<file path="src/rtl/camera_cfg_sequencer.sv">
// rtl/camera_cfg_sequencer.sv - queued write/read/poll initiator for the camera cfg register bus
// Optional poll support is built when CAM_CFG_SEQ_POLL_EN is defined; otherwise op 10 is illegal.
module camera_cfg_sequencer #(
  parameter int FIFO_DEPTH   = 4,
  parameter int POLL_TIMEOUT = 1024,
  parameter int POLL_GAP     = 4
) (
  input  logic        clk_i,
  input  logic        rst_i,
  input  logic        cmd_valid_i,
  output logic        cmd_ready_o,
  input  logic [1:0]  cmd_op_i,
  input  logic [4:0]  cmd_addr_i,
  input  logic [31:0] cmd_data_i,
  input  logic [31:0] cmd_mask_i,
  output logic        rsp_valid_o,
  input  logic        rsp_ready_i,
  output logic [31:0] rsp_data_o,
  output logic        rsp_err_o,
  output logic [31:0] cfg_data_o,
  output logic [4:0]  cfg_addr_o,
  output logic        cfg_valid_o,
  output logic        cfg_rwn_o,
  input  logic [31:0] cfg_data_i,
  input  logic        cfg_ready_i,
  output logic        busy_o
);

  localparam int AW = $clog2(FIFO_DEPTH);
  localparam logic [1:0] OP_WR   = 2'b00;
  localparam logic [1:0] OP_RD   = 2'b01;
  localparam logic [1:0] OP_POLL = 2'b10;

`ifdef CAM_CFG_SEQ_POLL_EN
  localparam bit POLL_EN = 1'b1;
  localparam int TW = $clog2(POLL_TIMEOUT + 1);
  localparam int GW = $clog2(POLL_GAP + 1);
  localparam logic [TW-1:0] TRY_MAX  = TW'(POLL_TIMEOUT);
  localparam logic [GW-1:0] GAP_LAST = GW'(POLL_GAP - 1);
`else
  localparam bit POLL_EN = 1'b0;
`endif

  // Reject parameter sets the pointer and counter logic cannot represent.
  if (FIFO_DEPTH < 2 || (FIFO_DEPTH & (FIFO_DEPTH - 1)) != 0 || POLL_TIMEOUT < 1 || POLL_GAP < 1) begin : g_param_check
    $error("camera_cfg_sequencer: illegal parameter set");
  end

  typedef struct packed {
    logic [1:0]  op;
    logic [4:0]  addr;
    logic [31:0] data;
`ifdef CAM_CFG_SEQ_POLL_EN
    logic [31:0] mask;
`endif
  } cmd_t;

  typedef enum logic [1:0] {S_IDLE, S_ISSUE, S_RESP, S_GAP} state_t;

  state_t      state_q, state_d;
  cmd_t        fifo_mem_q [FIFO_DEPTH];
  logic [AW:0] wr_ptr_q, wr_ptr_d, rd_ptr_q, rd_ptr_d;
  logic [4:0]  cfg_addr_q, cfg_addr_d;
  logic [31:0] cfg_data_q, cfg_data_d;
  logic        cfg_rwn_q, cfg_rwn_d;
  logic [31:0] rsp_data_q, rsp_data_d;
  logic        rsp_err_q, rsp_err_d;
`ifdef CAM_CFG_SEQ_POLL_EN
  logic          poll_q, poll_d;
  logic [31:0]   mask_q, mask_d;
  logic [TW-1:0] try_q, try_d;
  logic [GW-1:0] gap_q, gap_d;
`else
  logic unused_mask;
  assign unused_mask = ^cmd_mask_i;
`endif

  logic fifo_empty, fifo_full, push, head_legal;
  cmd_t push_cmd, head_cmd;

  assign fifo_empty = (wr_ptr_q == rd_ptr_q);
  assign fifo_full  = (wr_ptr_q[AW] != rd_ptr_q[AW]) && (wr_ptr_q[AW-1:0] == rd_ptr_q[AW-1:0]);
  assign push       = cmd_valid_i && !fifo_full;
  assign head_cmd   = fifo_mem_q[rd_ptr_q[AW-1:0]];
  assign head_legal = (head_cmd.op == OP_WR) || (head_cmd.op == OP_RD) ||
                      (POLL_EN && head_cmd.op == OP_POLL);

  // Pack the incoming command into one FIFO word.
  always_comb begin
    push_cmd      = '0;
    push_cmd.op   = cmd_op_i;
    push_cmd.addr = cmd_addr_i;
    push_cmd.data = cmd_data_i;
`ifdef CAM_CFG_SEQ_POLL_EN
    push_cmd.mask = cmd_mask_i;
`endif
  end

  // Command storage; contents need no reset because the pointers define validity.
  always_ff @(posedge clk_i) begin
    if (push) begin
      fifo_mem_q[wr_ptr_q[AW-1:0]] <= push_cmd;
    end
  end

  // Next-state logic: FIFO pointers, bus sequencing and response capture.
  always_comb begin
    state_d    = state_q;
    wr_ptr_d   = wr_ptr_q;
    rd_ptr_d   = rd_ptr_q;
    cfg_addr_d = cfg_addr_q;
    cfg_data_d = cfg_data_q;
    cfg_rwn_d  = cfg_rwn_q;
    rsp_data_d = rsp_data_q;
    rsp_err_d  = rsp_err_q;
`ifdef CAM_CFG_SEQ_POLL_EN
    poll_d     = poll_q;
    mask_d     = mask_q;
    try_d      = try_q;
    gap_d      = gap_q;
`endif
    if (push) begin
      wr_ptr_d = wr_ptr_q + (AW+1)'(1);
    end
    unique case (state_q)
      S_IDLE: begin
        if (!fifo_empty) begin
          rd_ptr_d = rd_ptr_q + (AW+1)'(1);
          if (head_legal) begin
            cfg_addr_d = head_cmd.addr;
            cfg_data_d = head_cmd.data;
            cfg_rwn_d  = (head_cmd.op != OP_WR);
`ifdef CAM_CFG_SEQ_POLL_EN
            poll_d     = (head_cmd.op == OP_POLL);
            mask_d     = head_cmd.mask;
            try_d      = '0;
`endif
            state_d    = S_ISSUE;
          end else begin
            rsp_data_d = '0;
            rsp_err_d  = 1'b1;
            state_d    = S_RESP;
          end
        end
      end
      S_ISSUE: begin
        if (cfg_ready_i) begin
`ifdef CAM_CFG_SEQ_POLL_EN
          if (poll_q) begin
            try_d      = try_q + TW'(1);
            rsp_data_d = cfg_data_i;
            if (((cfg_data_i ^ cfg_data_q) & mask_q) == '0) begin
              rsp_err_d = 1'b0;
              state_d   = S_RESP;
            end else if (try_d == TRY_MAX) begin
              rsp_err_d = 1'b1;
              state_d   = S_RESP;
            end else begin
              gap_d   = '0;
              state_d = S_GAP;
            end
          end else
`endif
          if (cfg_rwn_q) begin
            rsp_data_d = cfg_data_i;
            rsp_err_d  = 1'b0;
            state_d    = S_RESP;
          end else begin
            state_d = S_IDLE;
          end
        end
      end
      S_RESP: begin
        if (rsp_ready_i) begin
          state_d = S_IDLE;
        end
      end
      S_GAP: begin
`ifdef CAM_CFG_SEQ_POLL_EN
        if (gap_q == GAP_LAST) begin
          state_d = S_ISSUE;
        end else begin
          gap_d = gap_q + GW'(1);
        end
`else
        state_d = S_IDLE;
`endif
      end
      default: state_d = S_IDLE;
    endcase
  end

  // State register with synchronous reset; reset also drops any pending request or response.
  always_ff @(posedge clk_i) begin
    if (rst_i) begin
      state_q    <= S_IDLE;
      wr_ptr_q   <= '0;
      rd_ptr_q   <= '0;
      cfg_addr_q <= '0;
      cfg_data_q <= '0;
      cfg_rwn_q  <= 1'b0;
      rsp_data_q <= '0;
      rsp_err_q  <= 1'b0;
`ifdef CAM_CFG_SEQ_POLL_EN
      poll_q     <= 1'b0;
      mask_q     <= '0;
      try_q      <= '0;
      gap_q      <= '0;
`endif
    end else begin
      state_q    <= state_d;
      wr_ptr_q   <= wr_ptr_d;
      rd_ptr_q   <= rd_ptr_d;
      cfg_addr_q <= cfg_addr_d;
      cfg_data_q <= cfg_data_d;
      cfg_rwn_q  <= cfg_rwn_d;
      rsp_data_q <= rsp_data_d;
      rsp_err_q  <= rsp_err_d;
`ifdef CAM_CFG_SEQ_POLL_EN
      poll_q     <= poll_d;
      mask_q     <= mask_d;
      try_q      <= try_d;
      gap_q      <= gap_d;
`endif
    end
  end

  assign cmd_ready_o = !fifo_full;
  assign cfg_valid_o = (state_q == S_ISSUE);
  assign cfg_addr_o  = cfg_addr_q;
  assign cfg_data_o  = cfg_data_q;
  assign cfg_rwn_o   = cfg_rwn_q;
  assign rsp_valid_o = (state_q == S_RESP);
  assign rsp_data_o  = rsp_data_q;
  assign rsp_err_o   = rsp_err_q;
  assign busy_o      = !fifo_empty || (state_q != S_IDLE);

endmodule

</file>
<file path="config.mk">
export PLATFORM = asap7
export DESIGN_NAME = camera_cfg_sequencer
export DESIGN_NICKNAME = d
export VERILOG_FILES = /design/src/rtl/camera_cfg_sequencer.sv
export SDC_FILE = /design/constraint.sdc
export NUM_CORES = 1
export LEC_CHECK = 0
export BUFFER_PORTS_ARGS = -buffer_cell BUFx3_ASAP7_75t_R
export CAP_MARGIN = 30
export CORE_MARGIN = 2
export CORE_UTILIZATION = 45
export CORNER = WC
export CTS_BUF_LIST = BUFx8_ASAP7_75t_R
export DETAILED_ROUTE_END_ITERATION = 10
export GPL_TIMING_DRIVEN = 0
export PLACE_DENSITY = 0.74
export SYNTH_ARGS = -nofsm -noshare
export SYNTH_HDL_FRONTEND = slang
export SYNTH_SLANG_ARGS = --single-unit
export TNS_END_PERCENT = 20
</file>
<file path="constraint.sdc">
# times in ps, capacitances in fF
create_clock -name clk_i -period 540 [get_ports clk_i]
set_clock_uncertainty 20 [all_clocks]
set_input_delay 135 -clock clk_i [delete_from_list [all_inputs] [get_ports clk_i]]
set_output_delay 135 -clock clk_i [all_outputs]
set_load 2 [all_outputs]
</file>
==> flow_metrics.py, run 1 <==
metrics = {
    "routing": {
        "via_per_inst": 7.609,
        "wl_m4_um": 538,
        "drc_errors": 0,
        "vias": 12870,
        "wl_m3_um": 1908,
        "drt_iter0_drc": 345,
        "drtAntennaViolNets": 0,
        "wl_m2_um": 1620,
        "wl_per_cell_um": 2.483,
        "wl_um": 4198,
        "drt_pass1_iterations": 5,
    },
    "global_route": {
        "busiest_layer": "M2",
        "grt_overflow": 0,
        "grt_pass1_wl_um": 6289,
        "grt_pass1_vias": 11420,
        "grt_max_degree": 20,
        "grt_usage_pct": 8.759,
        "grtUsagem3_pct": 16.83,
        "grtUsagem4_pct": 3.116,
        "grt_use_m2_pct": 20.97,
    },
    "worst_setup_path": {
        "rr_worst_depth": 7,
        "start_kind": "register",
        "crit_chain": "XNOR2x2 -> OR3x1 -> BUFx3",
        "worstPathRequired_ps": 385,
        "reg2reg_to": "cfg_data_o[18]",
        "reg2reg_slack_ps": 38,
        "crit_buf_inv": 1,
        "crit_path_end_kind": "primary output",
        "worstSetupPathType": "register to primary output",
        "cp_top_family": "flip-flops",
        "worstPathArrival_ps": 378,
        "worst_path_largest_cell_delay_ps": 95,
        "worst_path_max_delay_cell": "DFFHQNx1",
        "path_max_fanout": 3,
    },
    "power": {
        "irDropWorstVdd_mv": 3.333,
        "power_density_nw_per_um2": 9178,
        "leakagePower_uw": 2.571,
    },
    "logic_synthesis": {
        "ys.flop_type": "DFFHQNx1",
        "synthesis.instances": 1340,
        "synth.area.top_cells": "DFFHQNx1 (40%), OA211x2 (7.8%), NAND2x1 (6.6%), INVx1 (5.2%), OA31x2 (4.5%)",
        "synth-seq-cells": 237,
        "synth_common_cells": "DFFHQNx1 (237), INVx1 (205), NAND2x1 (129)",
        "syn_nets": 1448,
        "ys_seq_area_share_pct": 40.21,
        "ys_async_sr_fraction_pct": 0,
        "yosysTopAreaCell": "DFFHQNx1",
        "syn_area_um2": 171.9,
        "syn_avg_cell_area_um2": 0.1282,
        "synth_cell_type_count": 31,
        "synth_warnings": 1,
        "yosysMostFrequentCell": "DFFHQNx1",
        "yosysTopAreaCellShare_pct": 40.21,
    },
    "hold_path": {
        "worst_hold_path_type": "input port to register",
        "hold_path_startpoint": "cmd_op_i[1]",
        "min_delay_worst_endpoint": "fifo_mem_q[1][38]",
        "min_path_cells": 3,
    },
    "floorplanning": {
        "dieWidth_um": 23.54,
        "die_height_um": 23.54,
        "die-area_um2": 554.2,
        "rows": 71,
        "core_area_um2": 372.7,
        "start_util_pct": 46.11,
        "ioPinCount": 183,
    },
    "sta": {
        "hold_viol": 0,
        "setup_violations": 0,
        "period_minus_slack_ps": 533.4,
        "rsz0062_at_grt": "yes",
        "slew_viol_final": 0,
        "fmax_ghz": 1.875,
        "worst_hold_slack_ps": 26.38,
        "slew_headroom_pct": 61.15,
        "fin_crit_sh_pct": 98.77,
        "worstMarginPinSlew_ps": 124.3,
    },
    "flow_run": {
        "cap_viol_max_count": 0,
    },
    "final_layout": {
        "finish.utilization_pct": 52.95,
        "nets": 1636,
        "drive_gt1_share_pct": 41.64,
        "insertedDiodeCount": 0,
        "area_delta_synth_final_pct": 14.83,
    },
    "clock_tree": {
        "tritoncts": "done",
        "holdBufCountCts": 0,
        "cts_buffer_depth": 3,
        "insertion_delay_ps": 122,
        "cts.sinks": 237,
        "clk_pin_slew_ps": 23,
        "htree_num_levels": 1,
        "cts_made_buffers": 29,
        "cts_root_buf": "BUFx8",
    },
    "status": {
        "status": "finished, final reports clean",
    },
    "placed_design": {
        "portBuffers": 148,
        "dp_hpwl_um": 3052,
        "place.gp.congestion": 0.5920,
    },
}
==> final cells by class <==
class                      instances  area [um^2]
tap                              142        4.141
clock buffer                      40        6.998
timing repair buffer             158        13.68
inverter                         207        9.098
buffer                           162        14.41
clock inverter                    12       0.5832
fill                            1922        175.3
multi-input combinational        733        79.33
sequential                       237        69.11
==> cells in the final DEF, fill, tap and decap left out, types with 13 or more instances in the layout <==
master / n
OR4x1: 43
BUFx3: 200
DFFHQNx1: 237
BUFx2: 98
AO21x1: 68
AND3x1: 87
OA211x2: 115
AO21x2: 13
AND4x1: 25
INVx1: 214
BUFx8: 40
NAND2x1: 129
BUFx6f: 15
OR2x2: 26
OA31x2: 35
OAI22x1: 39
OR5x1: 38
OA21x2: 69
==> routing by layer <==
layer	vias up	share of wire (%)
M7	-	0
M6	0	0
M5	0	3.1
M4	119	13
M3	893	45
M2	6911	39
M1	4943	-
==> cells by family after synthesis <==
| logic type | share of synthesized area [%] |
|---|---|
| and+or+nand+nor | 20.11 |
| buffers and inverters | 13.63 |
| AOI/OAI and AO/OA | 25.39 |
| DFF | 40.21 |
| xor gates and xnor gates | 0.6617 |
==> metrics by stage <==
step                      std cells  total power [uW]  TNS, ps  area [um^2]  worst slack [ps]
after floorplan                1340              1325        0        171.9             92.55
after global placement         1630              1464        0        188.9             47.81
after detailed placement       1630              1469        0        188.9             46.61
after CTS                      1685              1808        0        196.9            0.5596
after global routing           1691              1870   -15.33        197.3            -8.136
final                          1691              1811        0        197.3             6.639
==> repair_timing <==
item / 4_1_cts / 5_1_grt
setup endpoints to repair: 4 / 3
pin swaps: 1 / 1
setup buffers: 4 / 6
resized for setup: 7 / 0
==> registers in the layout, summed over array words and instances (netlist names), named ones only <==
name / cells
cfg_rwn_o: 1
rsp_data_o: 32
wr_ptr_q: 3
cfg_data_o: 32
rd_ptr_q: 3
cfg_addr_o: 5
rsp_err_o: 1
fifo_mem_q: 156
state_q: 2
==> worst max path at each step <==
stage,cells past startpoint,start,slack [ps],to
final,3,rd_ptr_q[2],7,cmd_ready_o
after global routing,3,wr_ptr_q[1],-8,busy_o
after CTS,5,state_q[1],0.6,rsp_valid_o
after detailed placement,7,rd_ptr_q[0],47,cfg_data_o[20]
after global placement,6,state_q[1],48,rsp_valid_o
after floorplan,7,rd_ptr_q[0],93,cfg_addr_o[0]
==> power breakdown <==
group	internal, uW	total, uW	switching, uW	leakage, uW
logic	407	797	389	1.75
registers	618	670	50.5	0.684
clock network	198	344	146	0.138
total	1220	1810	585	2.57
==> worst min-delay path, stage by stage <==
cell,delay [ps]
BUFx3,24
NAND2x1,16
OAI22x1,13
No activity file was read; power rests on OpenSTA's default activity.
==> run 2: changes to the inputs <==
==> constraint.sdc (replaced) <==
# times in ps, capacitances in fF
create_clock -name clk_i -period 520 [get_ports clk_i]
set_clock_uncertainty 20 [all_clocks]
set_input_delay 130 -clock clk_i [delete_from_list [all_inputs] [get_ports clk_i]]
set_output_delay 130 -clock clk_i [all_outputs]
set_load 2 [all_outputs]
==> run 2 against run 1 <==
The run now ends with setup timing unresolved. Sequential power is 3.7% higher. Die area unchanged. Register-to-register slack lost 17 ps. Clock-buffer cell count stayed put. Wire length increased by 0.21%. Power increased by 3.9%. Critical endpoint unchanged.
==> flow_metrics.py, run 2 (synthesis results as in run 1) <==
metrics = {
    "placed_design": {
        "dp_hpwl_um": 3052,
        "post-place-ws_ps": 26.61,
        "place.gp.congestion": 0.5920,
        "dp_cells": 1630,
        "portBuffers": 148,
    },
    "routing": {
        "wl_m4_um": 533,
        "wl_m2_um": 1630,
        "drtAntennaViolNets": 0,
        "wl_um": 4207,
        "drt_pass1_iterations": 4,
        "vias": 12920,
        "wl_per_cell_um": 2.488,
        "drc_errors": 0,
        "via_per_inst": 7.640,
        "wl_m3_um": 1909,
        "drt_iter0_drc": 362,
    },
    "worst_setup_path": {
        "crit_path_end_kind": "primary output",
        "worstPathArrival_ps": 380,
        "worstSetupPathType": "register to primary output",
        "reg2reg_to": "cfg_data_o[18]",
        "crit_chain": "XNOR2x2 -> OR3x1 -> BUFx3",
        "path_max_fanout": 3,
        "reg2reg_slack_ps": 22,
        "rr_worst_depth": 7,
        "start_kind": "register",
        "worst_path_largest_cell_delay_ps": 96,
        "worstPathRequired_ps": 370,
        "worst_path_max_delay_cell": "DFFHQNx1",
    },
    "sta": {
        "worst_hold_slack_ps": 20.94,
        "slew_viol_final": 0,
        "hold_viol": 0,
        "worstMarginPinSlew_ps": 121.3,
        "setup-tns-final_ps": -17.86,
        "period_minus_slack_ps": 529.9,
        "fin_ws_ps": -9.869,
        "setup_violations": 2,
        "fin_crit_sh_pct": 101.9,
        "fmax_ghz": 1.887,
        "rsz0062_at_grt": "yes",
        "slew_headroom_pct": 62.10,
    },
    "final_layout": {
        "nets": 1636,
        "area_delta_synth_final_pct": 14.86,
        "finalNonFillerCells": 1691,
        "insertedDiodeCount": 0,
        "fill_cells": 1922,
        "drive_gt1_share_pct": 41.64,
        "largest_reg_flops": 156,
        "layout_commonest_cell": "DFFHQNx1",
        "final_cell_mix": "DFFHQNx1 (237), INVx1 (214), BUFx3 (199)",
    },
    "floorplanning": {
        "die-area_um2": 554.2,
        "die_height_um": 23.54,
        "ioPinCount": 183,
        "start_util_pct": 46.11,
        "rows": 71,
        "dieWidth_um": 23.54,
        "core_area_um2": 372.7,
    },
    "clock_tree": {
        "htree_num_levels": 1,
        "cts_buffer_depth": 3,
        "cts_root_buf": "BUFx8",
        "holdBufCountCts": 0,
        "cts.sinks": 237,
        "insertion_delay_ps": 122,
        "clk_pin_slew_ps": 23,
        "cts_made_buffers": 29,
        "tritoncts": "done",
    },
    "global_route": {
        "grt_pass1_wl_um": 6293,
        "grt_pass1_vias": 11430,
        "grt_overflow": 0,
        "grt_usage_pct": 8.767,
        "grt_max_degree": 19,
    },
    "flow_run": {
        "cap_viol_max_count": 0,
    },
    "power": {
        "internal-power_uw": 1271,
        "p_sw_share_pct": 32.31,
        "leakagePower_uw": 2.571,
        "p_sw_uw": 607.9,
        "p_seq_share_pct": 37.0,
        "total_power_uw": 1881,
        "irDropWorstVdd_mv": 3.441,
        "combPwrFrac_pct": 44.0,
        "clkPwrFrac_pct": 19.0,
        "power_density_nw_per_um2": 9531,
    },
    "hold_path": {
        "worst_hold_path_type": "input port to register",
        "min_path_cells": 3,
        "hold_path_startpoint": "cmd_op_i[1]",
        "min_delay_worst_endpoint": "fifo_mem_q[1][38]",
    },
    "status": {
        "status": "finished, violations left",
        "violations": "setup timing",
    },
}
-- run 2: changes by cell type in the layout (fill, tap and decap cells not counted) --
cell    delta
BUFx6f     +1
BUFx3      -1
-- run 2: stage by stage --
stage / cell area (um^2) / utilization [%]
after floorplan: 171.9 / -
after global placement: 188.9 / 50.70
after detailed placement: 188.9 / 50.70
after CTS: 197.0 / 52.86
after global routing: 197.4 / 52.97
final: 197.4 / 52.97
-- run 2: area by class of cell --
cell class	instances	area [um^2]	share of cell area (%)
plain buffers	162	14.46	7.327
clock buffers	40	6.998	3.545
clock inverters	12	0.5832	0.2954
inverters	207	9.098	4.609
multi-input cells	733	79.33	40.19
flip-flops and latches	237	69.11	35.01
well taps	142	4.141	2.098
repair buffers	158	13.68	6.928
-- run 2: power groups by stage --
stage / Clock [uW] / Sequential [uW] / Combinational (uW)
2_1_floorplan: 0 / 706 / 670
3_3_place_gp: 0 / 710 / 809
3_5_place_dp: 0 / 712 / 814
4_1_cts: 359 / 696 / 824
5_1_grt: 374 / 702 / 866
6_report: 357 / 695 / 829
-- run 2: layer usage --
metal | share of wire [%] | global-route usage (%) | vias to the layer above
M6 | 0 | 0 | 0
M3 | 45 | 16.85 | 910
M1 | - | - | 4943
M7 | 0 | 0 | -
M5 | 3.2 | 1.783 | 2
M4 | 13 | 3.116 | 130
M2 | 39 | 20.99 | 6935
-- run 2: timing repair --
action / CTS / global route
pin swaps: 1 / 2
endpoints found under the setup margin: 4 / 4
cloned: 0 / 0
setup buffers: 5 / 5
gates resized for setup: 8 / 1
-- run 2: worst max path at each step --
stage	startpoint	to	slack [ps]	cells past startpoint
CTS	wr_ptr_q[2]	cmd_ready_o	-14	3
finish	rd_ptr_q[2]	cmd_ready_o	-10	3
floorplan	rd_ptr_q[0]	cfg_addr_o[0]	73	7
global placement	rd_ptr_q[0]	cfg_data_o[20]	30	7
global route	rd_ptr_q[2]	busy_o	-22	3
detailed placement	rd_ptr_q[0]	cfg_data_o[20]	27	7
-- run 2: critical path, delay by kind of cell, from the launching register on --
family,cells,cell delay (ps)
simple gates,1,55
flops,1,96
buf+inv,1,38
xor+xnor,1,68
